## config.mk

```make
export PLATFORM = asap7
export DESIGN_NAME = multi_edge_debounce
export DESIGN_NICKNAME = d
export VERILOG_FILES = /design/src/rtl/multi_edge_debounce_pkg.sv /design/src/rtl/multi_edge_debounce_channel.sv /design/src/rtl/multi_edge_debounce.sv
export SDC_FILE = /design/constraint.sdc
export NUM_CORES = 1
export LEC_CHECK = 0
export BUFFER_PORTS_ARGS = -buffer_cell BUFx4_ASAP7_75t_R
export CORE_ASPECT_RATIO = 2
export CORE_MARGIN = 1.2
export CORE_UTILIZATION = 46
export CORNER = TC
export DETAILED_ROUTE_END_ITERATION = 7
export SLEW_MARGIN = 20
export SYNTH_ARGS = -nofsm -noshare
export SYNTH_HDL_FRONTEND = slang
export SYNTH_SLANG_ARGS = --single-unit
```

## constraint.sdc

```tcl
# times in ps, capacitances in fF
create_clock -name CLK -period 730 [get_ports CLK]
set_input_delay 36.5 -clock CLK [delete_from_list [all_inputs] [get_ports CLK]]
set_output_delay 36.5 -clock CLK [all_outputs]
set_load 1 [all_outputs]
```

## src/rtl/multi_edge_debounce_pkg.sv

```systemverilog
// Shared constants for the multi-channel key/pin debouncer: edge-select
// encodings, default 50 MHz timing and a width helper.
package multi_edge_debounce_pkg;

  localparam logic [1:0] EDGE_NONE = 2'b00;
  localparam logic [1:0] EDGE_H2L  = 2'b01;
  localparam logic [1:0] EDGE_L2H  = 2'b10;
  localparam logic [1:0] EDGE_BOTH = 2'b11;

  localparam int T100US = 4_999;
  localparam int T20MS  = 1_000_000;

  function automatic int clog2(input int v);
    int r;
    r = 0;
    for (int i = 0; i < 31; i++)
      if ((1 << i) < v) r = i + 1;
    return r;
  endfunction

  // Counter width never collapses to zero bits for degenerate lengths.
  function automatic int cnt_w(input int v);
    return (clog2(v) < 1) ? 1 : clog2(v);
  endfunction

endpackage

```

## src/rtl/multi_edge_debounce_channel.sv

```systemverilog
// One channel: synchroniser, debounce counter, debounced level and
// registered one-cycle edge pulses gated by the shared ready signal.
module debounce_channel
  import multi_edge_debounce_pkg::*;
#(
  parameter int   SYNC_STAGES     = 2,
  parameter int   DEBOUNCE_CYCLES = 4,
  parameter logic IDLE_LEVEL      = 1'b1
) (
  input  logic clk,
  input  logic rst,
  input  logic pin,
  input  logic gate,
  output logic level,
  output logic h2l,
  output logic l2h
);

  localparam int CW = cnt_w(DEBOUNCE_CYCLES);
  localparam logic [CW-1:0] CNT_MAX = CW'(DEBOUNCE_CYCLES - 1);

  logic [SYNC_STAGES-1:0] sync_q, sync_d;
  logic [CW-1:0]          cnt_q, cnt_d;
  logic                   level_q, level_d;
  logic                   h2l_q, h2l_d;
  logic                   l2h_q, l2h_d;
  logic                   sync_s;

  assign sync_s = sync_q[SYNC_STAGES-1];

  always_comb begin
    sync_d  = {sync_q[SYNC_STAGES-2:0], pin};
    level_d = level_q;
    cnt_d   = cnt_q;
    h2l_d   = 1'b0;
    l2h_d   = 1'b0;
    if (sync_s == level_q) begin
      cnt_d = '0;
    end else if (cnt_q == CNT_MAX) begin
      // Level follows even while gated so blanking swallows the change.
      level_d = sync_s;
      cnt_d   = '0;
      h2l_d   = gate & level_q;
      l2h_d   = gate & ~level_q;
    end else begin
      cnt_d = cnt_q + CW'(1);
    end
  end

  always_ff @(posedge clk) begin
    if (rst) begin
      sync_q  <= {SYNC_STAGES{IDLE_LEVEL}};
      cnt_q   <= '0;
      level_q <= IDLE_LEVEL;
      h2l_q   <= 1'b0;
      l2h_q   <= 1'b0;
    end else begin
      sync_q  <= sync_d;
      cnt_q   <= cnt_d;
      level_q <= level_d;
      h2l_q   <= h2l_d;
      l2h_q   <= l2h_d;
    end
  end

  assign level = level_q;
  assign h2l   = h2l_q;
  assign l2h   = l2h_q;

endmodule

```

## src/rtl/multi_edge_debounce.sv

```systemverilog
// N-channel debounced edge detector with start-up blanking and sticky
// per-channel event flags cleared by software.
module multi_edge_debounce
  import multi_edge_debounce_pkg::*;
#(
  parameter int             N               = 4,
  parameter int             SYNC_STAGES     = 2,
  parameter int             DEBOUNCE_CYCLES = T20MS,
  parameter int             STARTUP_CYCLES  = T100US,
  parameter logic [N-1:0]   IDLE_LEVEL      = {N{1'b1}},
  parameter logic [2*N-1:0] EDGE_SEL        = {N{2'b01}}
) (
  input  logic         CLK,
  input  logic         RST,
  input  logic [N-1:0] pin_in,
  input  logic [N-1:0] Evt_Clr,
  output logic         Ready,
  output logic [N-1:0] Level,
  output logic [N-1:0] H2L_Sig,
  output logic [N-1:0] L2H_Sig,
  output logic [N-1:0] Evt_Pend
);

  localparam int SW = cnt_w(STARTUP_CYCLES + 1);
  localparam logic [SW-1:0] ST_MAX = SW'(STARTUP_CYCLES);

  logic [SW-1:0] start_q, start_d;
  logic          ready_q, ready_d;
  logic [N-1:0]  evt_q, evt_d;
  logic [N-1:0]  sel_h2l, sel_l2h;

  for (genvar i = 0; i < N; i++) begin : g_ch
    debounce_channel #(
      .SYNC_STAGES    (SYNC_STAGES),
      .DEBOUNCE_CYCLES(DEBOUNCE_CYCLES),
      .IDLE_LEVEL     (IDLE_LEVEL[i])
    ) u_ch (
      .clk  (CLK),
      .rst  (RST),
      .pin  (pin_in[i]),
      .gate (ready_q),
      .level(Level[i]),
      .h2l  (H2L_Sig[i]),
      .l2h  (L2H_Sig[i])
    );
    assign sel_h2l[i] = (EDGE_SEL[2*i +: 2] == EDGE_H2L) || (EDGE_SEL[2*i +: 2] == EDGE_BOTH);
    assign sel_l2h[i] = (EDGE_SEL[2*i +: 2] == EDGE_L2H) || (EDGE_SEL[2*i +: 2] == EDGE_BOTH);
  end

  always_comb begin
    start_d = (start_q == ST_MAX) ? start_q : start_q + SW'(1);
    ready_d = ready_q | (start_q == ST_MAX);
    // Set is ORed after the clear so a same-cycle event is never lost.
    evt_d   = (evt_q & ~Evt_Clr) | (sel_h2l & H2L_Sig) | (sel_l2h & L2H_Sig);
  end

  always_ff @(posedge CLK) begin
    if (RST) begin
      start_q <= '0;
      ready_q <= 1'b0;
      evt_q   <= '0;
    end else begin
      start_q <= start_d;
      ready_q <= ready_d;
      evt_q   <= evt_d;
    end
  end

  assign Ready    = ready_q;
  assign Evt_Pend = evt_q;

endmodule

```

== Word level (Yosys, flattened, before mapping) ==
Index checks and enable logic that the tools add are counted.
W data, S select, Z words.

* Input port bits: 10
* Bits in registers: 118
* Output and inout port bits: 17
* Word-level logic and storage cells: 73

* Add/subtract/negate cells: 5
* Bitwise logic cells: 24
* Equal/unequal tests: 9
* Reductions and logical operators: 12

{| class="wikitable"
|+ Operators with widths
! cell !! number
|-
| $add A20 B1 Y20 const B || 4
|-
| $eq A20 B20 Y1 const B || 4
|-
| $reduce_or A3 Y1 || 8
|-
| $add A13 B1 Y13 const B || 1
|-
| $eq A13 B13 Y1 const B || 1
|-
| $not A1 Y1 || 12
|-
| $and A1 B1 Y1 || 8
|-
| $reduce_and A2 Y1 || 4
|-
| $and A4 B4 Y4 || 1
|-
| $eq A1 B1 Y1 || 4
|-
| $not A4 Y4 || 1
|-
| $or A4 B4 Y4 || 1
|-
| $or A1 B1 Y1 || 1
|}

== Logic depth before layout (Yosys ltp) ==
Gate-level depths: netlist (run 1).

* Depth after elaboration: 3
* Gate-level depth with buffers: 7

== By module ==
From an unflattened synthesis (run 1), not the netlist that was laid out.

* Cells, all modules: 509
* Area, all modules: 72.069 um^2

{| class="wikitable"
|+ Modules (own cells, without submodules)
! module !! times used !! area an instance (um^2) !! sequential area each (um^2) !! cells an instance
|-
| debounce_channel || 4 || 15.134 || 7.290 || 106
|-
| multi_edge_debounce || 1 || 11.533 || 5.249 || 85
|}

== Least setup slack after synthesis (run 1) ==
No wires, ideal clock.

* Kind: reg-to-reg
* Start point: register g_ch[3].u_ch.cnt_q[0]
* End point: register g_ch[3].u_ch.cnt_q[16]
* Period minus slack after synthesis: 301.6 ps
* Stages on the path, launching flop included: 7
* Required time: 713.1 ps
* Buffers on the path: 1
* Data arrival time: 284.7 ps
* Setup slack: 428.4 ps
* Setup time: 16.9 ps
* Cells stage by stage: DFFHQNx1 > OR5x1 > OR3x1 > BUFx3 > OR4x1 > XOR2x2 > AND2x2

* Longest elaborated chain between the ends: 2

{| class="wikitable"
|+ Ends and longest elaborated chain
! element !! line !! source
|-
| start, declared || multi_edge_debounce_channel.sv:23 || <nowiki>logic [CW-1:0] cnt_q, cnt_d;</nowiki>
|-
| start signal, assigned || multi_edge_debounce_channel.sv:59 || <nowiki>cnt_q <= cnt_d;</nowiki>
|-
| parallel branches: the longest is 2 deep, another holds $add A20 B1 Y20 || n/a ||
|}

Parallel ways; which one is timed is not known.
A chain may end at the register's enable or synchronous reset.

== Final worst setup path (run 1) ==
* Start point: register g_ch[2].u_ch.cnt_q[3]
* End point: register g_ch[2].u_ch.cnt_q[17]

* Longest elaborated chain between the ends: 2

{| class="wikitable"
|+ Ends and longest elaborated chain
! element !! line
|-
| start, declared || multi_edge_debounce_channel.sv:23
|-
| start signal, assigned || multi_edge_debounce_channel.sv:59
|-
| parallel branches: the longest is 2 deep, another holds $add A20 B1 Y20 || n/a
|}

Parallel ways; which one is timed is not known.

==> key figures, run 1 <==
Outcome
  – Status: completed

Floorplanning
  – DIE AREA: around 230 sq um
  – Die Span Y: between 20 and 25 microns
  – Row cnt: 65
  – Die width: around 11 microns
  – CORE AREA: 155 sq um
  – I/O pin cnt: 27
  – Initial Utilization: roughly 47%

CTS
  – # Post-CTS Setup Buffers: 0
  – Clk root buf: BUFx4
  – Num Clock Sinks: 118
  – Clk Latency, worst-skew pair: ~83 ps
  – Cts hold-fix bufs: 21
  – Cts bufs inserted: 17
  – Post-CTS sizing: 0
  – TritonCTS clock tree: built
  – H-tree depth: 4
  – CTS clk-pin slew, worst paths: 15 ps
  – Clock tree buffer depth: 2

Yosys
  – Synth Cell Area: roughly 73 sq um
  – Most frequent cell after synthesis: DFFHQNx1
  – Cell taking the most area after synthesis: DFFHQNx1
  – Asr flop ratio synth: 0%
  – Synth Register Bits: around 120
  – Synth cell count leaders: 118 x DFFHQNx1, 67 x AND3x1, 49 x NAND2x1
  – Area share of xor/xnor cells in the synthesized design: slightly above 6%
  – Synth top area cells: DFFHQNx1 47%, AND3x1 8.0%, NAND2x1 5.9%, XOR2x2 4.4%, OR3x1 4.1%
  – Syn Nets: 534
  – Avg Inst Size Synth: between 0.1 and 0.15 sq um
  – Post-synthesis compound-gate area fraction: under 10%
  – Post-Syn Instances: about 520
  – Synth top area share: a little under half
  – Seq/Total Area, Yosys: 47.2%
  – Main flop type after synthesis: DFFHQNx1
  – Post-synthesis simple-gate area fraction: 35.8%
  – Synth unique cells: 27
  – Adder-cell area share of the yosys netlist: 0%
  – YS warnings: 1
  – Main combinational cell family by area after synthesis: simple AND/OR/NAND/NOR gates

Detailed routing
  – WL final: around 1.1 mm
  – WL per Instance: about 1.6 microns
  – Drt via density: between 6 and 7
  – Drt drc: 0
  – Drt first pass iters: 3
  – Via Count: around 4400
  – DR iter-0 viols: 87
  – Antenna-violating nets left: 0

STA
  – Rel. slew slack: 50.2%
  – RSZ-0062 raised after global routing: no
  – Max Fclk: approximately 3.0 GHz
  – Slew @ Worst Pin: 159 ps
  – Fin crit share: between 40% and 50%
  – Min Tclk post-route: about 340 ps
  – Setup violators final: 0
  – Fin. Hold Viols: 0
  – Final Max Tran Viols: 0
  – Min Hold Slack: roughly 15 ps
  – Worst clock skew: slightly below 6 ps
  – Sum Neg Setup Slack: 0 ps

GRT
  – Remaining Overflow, GRT: 0
  – First-pass GRT wire length: about 1.9 mm
  – Vias in the first global route: approximately 4400
  – Total GRT Usage: under 10%
  – Largest net degree at the start of global routing: 22

Place
  – Input/output buffers: 26
  – Routability cong.: 0.524
  – Hpwl dp: just under 800 microns

Pwr
  – Power Density: ~5300 nW/um^2
  – LEAKAGE: around 0.08 uW
  – Peak VDD IR: between 1500 and 2000 uV

Critical path
  – Critical path required time: approximately 800 ps
  – Startpoint type of the worst setup path: register
  – CP Class: register to register
  – CP max FO: 18
  – WP data arrival: 410 ps
  – Worst setup EP type: register

Layout
  – Fillers: between 800 and 900
  – Final #Nets: about 580
  – Area grow syn2layout: 16.4%
  – Antenna Cells: 0
  – FF+latch area: ~34 sq um
  – Share of cells above drive strength 1: 31.0%
  – Multi-input gate area: around 35 sq um

Flow run
  – Max_cap viols: 0

Hold path
  – Worst hold path type: input pin to register
-- per-stage QoR --
| stage | instance area [sq um] | util [%] | setup WS [ps] | instances | total power (uW) |
|---|---|---|---|---|---|
| 5_1_grt | 84.8 | 54.6 | 380 | 708 | 455 |
| 3_3_place_gp | 77.3 | 49.7 | 392 | 655 | 207 |
| 6_report | 84.8 | 54.6 | 394 | 708 | 446 |
| 3_5_place_dp | 77.3 | 49.7 | 386 | 655 | 207 |
| 2_1_floorplan | 72.9 | - | 428 | 524 | 206 |
| 4_1_cts | 84.8 | 54.6 | 394 | 708 | 449 |
-- worst max-delay path, cell delays in order (launching register included) --
cell and delay (ps):
DFFHQNx1 62, OR5x1 73, INVx1 16, AND4x1 47
NOR2x1 58, OA211x2 66
-- kinds of logic (layout without fill, tap and decap cells) --
logic type,count (synthesis),count (layout)
xor+xnor,28,28
simple gates,278,278
buf+inv,60,114
compound gates,40,40
flops,118,118
-- final timing paths --
kind	to	start	slack [ps]	cells after the start
max	g_ch[2].u_ch.cnt_q[17]	g_ch[2].u_ch.cnt_q[3]	394	5
max reg2reg	g_ch[2].u_ch.cnt_q[17]	g_ch[2].u_ch.cnt_q[3]	394	5
min reg2reg	g_ch[3].u_ch.sync_q[1]	g_ch[3].u_ch.sync_q[0]	43	1
min	g_ch[1].u_ch.level	RST	15	3
-- area by class of cell --
| class | instances | area share (%) |
|---|---|---|
| Clock buffer | 26 | 6.43 |
| Inverter | 35 | 1.80 |
| Multi-Input combinational cell | 346 | 41.2 |
| Timing Repair Buffer | 47 | 4.93 |
| Tap cell | 130 | 4.47 |
| Sequential cell | 118 | 40.6 |
| Clock inverter | 6 | 0.619 |
-- where the power goes --
| group | switching (uW) | leakage, uW | internal, uW | total, uW |
|---|---|---|---|---|
| combinational | 3.60 | 0.0444 | 4.56 | 8.21 |
| clock | 84.2 | 0.00882 | 159 | 243 |
| sequential | 1.21 | 0.0258 | 194 | 195 |
-- per-layer routing --
metal | GRT usage (%) | up-vias | wire (microns)
M1 | - | 1863 | -
M2 | 12.5 | 2368 | 418
M3 | 14.0 | 130 | 615
M4 | 2.17 | 23 | 54
M5 | 2.26 | 0 | 27
M6 | 0 | 0 | 0
M7 | 0 | - | 0
-- sequential cells by signal, summed over array words and instances (netlist names) --
name / cells
g_ch.u_ch.cnt_q: 80
start_q: 13
g_ch.u_ch.sync_q: 8
Evt_Pend: 4
g_ch.u_ch.h2l: 4
g_ch.u_ch.l2h: 4
g_ch.u_ch.level: 4
Ready: 1
-- cells in the final DEF (no fill, tap or decap), types with 9 or more instances in the layout --
master    Yosys  routed
DFFHQNx1    118     118
AND3x1       67      67
NAND2x1      49      49
INVx1        35      35
OR3x1        34      34
AND2x2       31      31
BUFx4         0      27
NOR2x1       23      23
OR2x2        22      22
BUFx2        18      22
OAI21x1      21      21
BUFx10        0      21
XOR2x2       20      20
OR4x1        17      17
AND4x1       11      11
OR5x1        10      10
OA21x2        9       9
Note: power is estimated with default switching activity, not from simulation.
==> run 2: changes to the inputs <==
==> constraint.sdc (replaced) <==
# times in ps, capacitances in fF
create_clock -name CLK -period 333 [get_ports CLK]
set_input_delay 16.65 -clock CLK [delete_from_list [all_inputs] [get_ports CLK]]
set_output_delay 16.65 -clock CLK [all_outputs]
set_load 1 [all_outputs]
==> run 2 against run 1 <==
Against the previous run: via count increased by 2.2%; worst hold slack lost 4.5 ps; combinational power grew 150%; global-route usage is essentially flat; die area did not move; register-to-register slack lost 380 ps; utilization grew 1.3 points; clock skew grew 0.80 ps; sequential share of layout area down 0.95 points; highest routed layer unchanged.
==> key figures, run 2 (synthesized netlist as in run 1, its figures left out) <==
Outcome
  – Status: completed (unchanged)

CTS
  – # Post-CTS Setup Buffers: 0 (unchanged)
  – TritonCTS clock tree: built (unchanged)
  – Num Clock Sinks: 118 (unchanged)
  – Clock tree buffer depth: 2 (unchanged)
  – Clk root buf: BUFx4 (unchanged)
  – Cts hold-fix bufs: 29 (was 21)
  – Cts bufs inserted: 17 (unchanged)
  – H-tree depth: 4 (unchanged)
  – CTS clk-pin slew, worst paths: 14 ps (was 15 ps)
  – Post-CTS sizing: 0 (unchanged)
  – Clk Latency, worst-skew pair: 83 ps (about the same)

STA
  – Fin crit share: 95.0% (was 46.0%)
  – Rel. slew slack: 63.0% (was 50.2%)
  – Max Fclk: 3.16 GHz (was 2.98 GHz)
  – RSZ-0062 raised after global routing: no (unchanged)
  – Fin. Hold Viols: 0 (unchanged)
  – Final Max Tran Viols: 0 (unchanged)
  – Worst clock skew: 6.60 ps (was 5.80 ps)
  – Setup violators final: 0 (unchanged)
  – Sum Neg Setup Slack: 0 ps (unchanged)
  – Min Hold Slack: 10.8 ps (was 15.3 ps)
  – Min Tclk post-route: 316 ps (was 336 ps)
  – Slew @ Worst Pin: 118 ps (was 159 ps)

GRT
  – First-pass GRT wire length: 1.93 mm (was 1.92 mm)
  – Largest net degree at the start of global routing: 20 (was 22)
  – Vias in the first global route: 4588 (was 4441)
  – Remaining Overflow, GRT: 0 (unchanged)
  – Total GRT Usage: 6.38% (was 6.39%)

Layout
  – Most flops, register: g_ch.u_ch.cnt_q (unchanged)
  – Biggest regs: g_ch.u_ch.cnt_q (80), start_q (13), g_ch.u_ch.sync_q (8) (unchanged)
  – Most common library cell in the layout ignoring fill and taps: DFFHQNx1 (unchanged)
  – Max reg flops: 80 (unchanged)
  – Final #Nets: 599 (was 575)
  – Fin cells: 732 (was 708)
  – Fillers: 830 (was 806)
  – Antenna Cells: 0 (unchanged)
  – Area grow syn2layout: 19.2% (was 16.4%)
  – Share of cells above drive strength 1: 33.7% (was 31.0%)
  – Most frequent cells in the layout: 118 x DFFHQNx1, 67 x AND3x1, 49 x NAND2x1 (unchanged)

Critical path
  – Critical path required time: 402 ps (was 804 ps)
  – Slowest stage delay, CP: 67 ps (was 73 ps)
  – CP max FO: 10 (was 18)
  – CP Class: register to register (unchanged)
  – CP Cell Sequence: OR5x1 -> OR3x1 -> OR4x1 -> XOR2x2 -> AND2x4 (was OR5x1 -> INVx1 -> AND4x1 -> NOR2x1 -> OA211x2)
  – Startpoint type of the worst setup path: register (unchanged)
  – Worst setup EP type: register (unchanged)
  – WP data arrival: 386 ps (was 410 ps)
  – Crit path max-delay family: simple AND/OR/NAND/NOR gates (unchanged)
  – Bufs and invs on worst path: 0 (was 1)
  – CP max stage cell: OR5x1 (unchanged)

Floorplanning
  – DIE AREA: 228 sq um (unchanged)
  – CORE AREA: 155 sq um (unchanged)
  – Die Span Y: 20.2 microns (unchanged)
  – Row cnt: 65 (unchanged)
  – Initial Utilization: 46.9% (unchanged)
  – Die width: 11.3 microns (unchanged)
  – I/O pin cnt: 27 (unchanged)

Place
  – Hpwl dp: 791 microns (was 785 microns)
  – Post-Place Cells: 671 (was 655)
  – Routability cong.: 0.529 (was 0.524)
  – Input/output buffers: 26 (unchanged)

Detailed routing
  – WL per Instance: 1.51 microns (was 1.57 microns)
  – Antenna-violating nets left: 0 (unchanged)
  – Drt first pass iters: 3 (unchanged)
  – Drt drc: 0 (unchanged)
  – Drt via density: 6.12 (was 6.19)
  – M3 routed WL: 613 microns (was 615 microns)
  – Via Count: 4480 (was 4384)
  – Max layer used: M5 (unchanged)
  – M4 wire length: 60 microns (was 54 microns)
  – WL final: 1.11 mm (was 1.12 mm)
  – WL M2: 404 microns (was 418 microns)
  – DR iter-0 viols: 56 (was 87)

Pwr
  – Power Density: 11300 nW/um^2 (was 5260 nW/um^2)
  – Peak VDD IR: 4630 uV (was 1810 uV)
  – Tot Pwr: 981 uW (was 446 uW)
  – LEAKAGE: 0.0829 uW (was 0.0790 uW)

Flow run
  – Max_cap viols: 0 (unchanged)

Hold path
  – Worst hold path type: input pin to register (unchanged)
-- run 2: cell types whose count changed in the layout (fill, tap and decap cells not counted), sizes merged --
| cell | before | now |
|---|---|---|
| BUF | 73 | 101 |
| INV | 41 | 37 |
-- run 2: stage by stage --
stage,utilization [%],cell area [sq um],setup WS (ps)
after CTS,55.9,86.9,15.3
after detailed placement,50.6,78.7,14.7
after global placement,50.6,78.7,19.3
final,55.9,86.9,16.7
after floorplan,-,72.9,31.4
after global routing,55.9,86.9,6.90
-- run 2: cell type report --
type                    count  area (sq um)  area share, %
clock buffers              30          5.88           6.77
flip-flops and latches    118          34.4           39.6
repair buffers             71          6.17           7.10
inverters                  35          1.53           1.76
well taps                 130          3.79           4.36
clock inverters             2         0.146          0.168
multi-input cells         346          34.9           40.2
-- run 2: power by group --
part           internal [uW]  switching, uW
combinational           11.5           8.72
sequential               425           2.43
clock                    363            170
total                    800            181
-- run 2: final timing paths --
| kind | end | cells after the start | from | slack (ps) |
|---|---|---|---|---|
| setup / recovery | g_ch[0].u_ch.cnt_q[17] | 5 | g_ch[0].u_ch.cnt_q[3] | 17 |
| hold / removal | g_ch[1].u_ch.sync_q[1] | 4 | RST | 11 |
| setup reg to reg | g_ch[0].u_ch.cnt_q[17] | 5 | g_ch[0].u_ch.cnt_q[3] | 17 |
| hold reg to reg | g_ch[3].u_ch.sync_q[1] | 1 | g_ch[3].u_ch.sync_q[0] | 43 |
-- run 2: worst min-delay path, cell delays in order --
cell	delay [ps]
BUFx2	15
BUFx4	24
INVx1	36
NAND2x1	14
-- run 2: layer usage --
metal / up-vias / GRT usage [%]
M6: 0 / 0
M3: 118 / 14.1
M1: 1911 / -
M7: - / 0
M4: 26 / 2.08
M5: 0 / 2.40
M2: 2425 / 12.2
==> run 3: changes to the inputs <==
--- a/config.mk
+++ b/config.mk
@@ -7,10 +7,12 @@
 export LEC_CHECK = 0
 export BUFFER_PORTS_ARGS = -buffer_cell BUFx4_ASAP7_75t_R
 export CORE_ASPECT_RATIO = 2
-export CORE_MARGIN = 1.2
+export CORE_MARGIN = 3
 export CORE_UTILIZATION = 46
 export CORNER = TC
+export CTS_CLUSTER_DIAMETER = 8
 export DETAILED_ROUTE_END_ITERATION = 7
+export MAX_ROUTING_LAYER = M5
 export SLEW_MARGIN = 20
 export SYNTH_ARGS = -nofsm -noshare
 export SYNTH_HDL_FRONTEND = slang
==> run 3 against run 2 <==
Against the previous run: worst hold slack better by 2.4 ps; sequential cell count is the same; highest routed layer unchanged; die area grew 55%; largest cell class unchanged; final area up 0.45%.
==> key figures, run 3 (synthesized netlist as in run 1, its figures left out) <==
Layout
  – Area grow syn2layout: 19.8% (was 19.2%)
  – Final instance area: 87.2 sq um (was 86.9 sq um)
  – Most frequent cells in the layout: 118 x DFFHQNx1, 67 x AND3x1, 49 x NAND2x1 (unchanged)
  – Most flops, register: g_ch.u_ch.cnt_q (unchanged)
  – Final #Nets: 600 (was 599)
  – Max reg flops: 80 (unchanged)
  – Share of cells above drive strength 1: 33.8% (was 33.7%)
  – Most common library cell in the layout ignoring fill and taps: DFFHQNx1 (unchanged)
  – Biggest regs: g_ch.u_ch.cnt_q (80), start_q (13), g_ch.u_ch.sync_q (8) (unchanged)
  – Antenna Cells: 0 (unchanged)

Place
  – Hpwl dp: 869 microns (was 791 microns)
  – Input/output buffers: 26 (unchanged)
  – Routability cong.: 0.557 (was 0.529)
  – Setup WS pre-CTS: 25.5 ps (was 14.7 ps)
  – Area post-placement: 78.8 sq um (was 78.7 sq um)

CTS
  – # Post-CTS Setup Buffers: 0 (unchanged)
  – Clk Latency, worst-skew pair: 84 ps (was 83 ps)
  – Cts bufs inserted: 17 (unchanged)
  – TritonCTS clock tree: built (unchanged)
  – H-tree depth: 4 (unchanged)
  – Clock tree buffer depth: 2 (unchanged)
  – Num Clock Sinks: 118 (unchanged)
  – Post-CTS sizing: 0 (unchanged)
  – CTS clk-pin slew, worst paths: 15 ps (was 14 ps)
  – Cts hold-fix bufs: 30 (was 29)
  – Clk root buf: BUFx4 (unchanged)

Floorplanning
  – Initial Utilization: 46.9% (unchanged)
  – Die width: 14.9 microns (was 11.3 microns)
  – I/O pin cnt: 27 (unchanged)
  – DIE AREA: 355 sq um (was 228 sq um)
  – Row cnt: 65 (unchanged)
  – CORE AREA: 155 sq um (unchanged)
  – Die Span Y: 23.8 microns (was 20.2 microns)

Detailed routing
  – Via Count: 4419 (was 4480)
  – DR iter-0 viols: 102 (was 56)
  – WL final: 1.19 mm (was 1.11 mm)
  – Antenna-violating nets left: 0 (unchanged)
  – WL per Instance: 1.62 microns (was 1.51 microns)
  – Drt first pass iters: 4 (was 3)
  – Drt drc: 0 (unchanged)
  – Drt via density: 6.03 (was 6.12)

STA
  – Worst clock skew: 5.46 ps (was 6.60 ps)
  – Fin crit share: 92.2% (was 95.0%)
  – Max Fclk: 3.26 GHz (was 3.16 GHz)
  – RSZ-0062 raised after global routing: no (unchanged)
  – Fin. Hold Viols: 0 (unchanged)
  – Final Max Tran Viols: 0 (unchanged)
  – Setup violators final: 0 (unchanged)
  – Slew @ Worst Pin: 111 ps (was 118 ps)
  – Min Hold Slack: 13.2 ps (was 10.8 ps)
  – Rel. slew slack: 65.4% (was 63.0%)
  – Min Tclk post-route: 307 ps (was 316 ps)
  – Sum Neg Setup Slack: 0 ps (unchanged)
  – Final Worst Setup Slack: 26.0 ps (was 16.7 ps)

Critical path
  – Worst setup EP type: register (unchanged)
  – CP max FO: 6 (was 10)
  – Critical path required time: 402 ps (about the same)
  – CP Class: register to register (unchanged)
  – WP data arrival: 376 ps (was 386 ps)
  – Crit path top cell by count: OR3x1
  – Slowest stage delay, CP: 71 ps (was 67 ps)
  – CP max stage cell: OR5x1 (unchanged)
  – Startpoint type of the worst setup path: register (unchanged)
  – CP Cell Sequence: OR5x1 -> OR3x1 -> BUFx3 -> OR3x1 -> NAND2x1 -> AND3x1 (was OR5x1 -> OR3x1 -> OR4x1 -> XOR2x2 -> AND2x4)

GRT
  – Total GRT Usage: 5.45% (was 6.38%)
  – Largest net degree at the start of global routing: 20 (unchanged)
  – Vias in the first global route: 4471 (was 4588)
  – First-pass GRT wire length: 1.97 mm (was 1.93 mm)
  – Remaining Overflow, GRT: 0 (unchanged)

Outcome
  – Status: completed (unchanged)

Pwr
  – Power Density: 11500 nW/um^2 (was 11300 nW/um^2)
  – Peak VDD IR: 4600 uV (was 4630 uV)
  – Tot Pwr: 1000 uW (was 981 uW)
  – LEAKAGE: 0.0836 uW (was 0.0829 uW)

Hold path
  – Worst hold path type: input pin to register (unchanged)

Flow run
  – Max_cap viols: 0 (unchanged)
## run 3: changes by cell type in the layout (fill, tap and decap cells not counted)
cell	previous run	this run
BUFx10	22	18
BUFx2	33	32
BUFx24	2	4
BUFx3	16	15
BUFx6f	0	1
INVx3	2	4
INVx5	0	2
## run 3: layer usage
layer  vias to the layer above  wire [microns]  GRT usage (%)
M6                           0               0              -
M2                        2383             452           7.67
M7                           -               0              -
M3                          99             649           9.30
M5                           0              29           1.53
M4                          24              53           1.68
M1                        1913               -              -
## run 3: stage by stage
| step | std cells | utilization, % |
|---|---|---|
| 3_5_place_dp | 671 | 50.7 |
| 5_1_grt | 733 | 56.1 |
| 3_3_place_gp | 671 | 50.7 |
| 6_report | 733 | 56.1 |
| 2_1_floorplan | 524 | - |
| 4_1_cts | 733 | 56.1 |
## run 3: layout make-up
cell class	instances	area, sq um
inverter	35	1.53
sequential	118	34.4
clock buffer	26	5.79
clock inverter	6	0.496
timing repair buffer	72	6.30
multi-input combinational	346	34.9
fill	785	68.2
tap	130	3.79
## run 3: worst max-delay path: cells and delay by family, from the launching register on
family	cells	cell delay, ps
buffers and inverters	1	31
flip-flops	1	61
AND/OR/NAND/NOR	5	198
## run 3: worst paths after layout
| path | startpoint | slack, ps | endpoint | cells after the start |
|---|---|---|---|---|
| worst max-delay path | g_ch[0].u_ch.cnt_q[3] | 26 | g_ch[0].u_ch.cnt_q[16] | 6 |
| worst min-delay path | pin_in[0] | 13 | g_ch[0].u_ch.sync_q[0] | 5 |
| worst max register to register | g_ch[0].u_ch.cnt_q[3] | 26 | g_ch[0].u_ch.cnt_q[16] | 6 |
| worst min register to register | g_ch[2].u_ch.sync_q[0] | 43 | g_ch[2].u_ch.sync_q[1] | 1 |
## run 3: report_power, final
| part | total (uW) | leakage, uW | internal [uW] | switching, uW |
|---|---|---|---|---|
| Sequential | 427 | 0.0258 | 424 | 2.19 |
| Combinational | 21.2 | 0.0484 | 11.9 | 9.20 |
| Clock | 556 | 0.00935 | 373 | 183 |
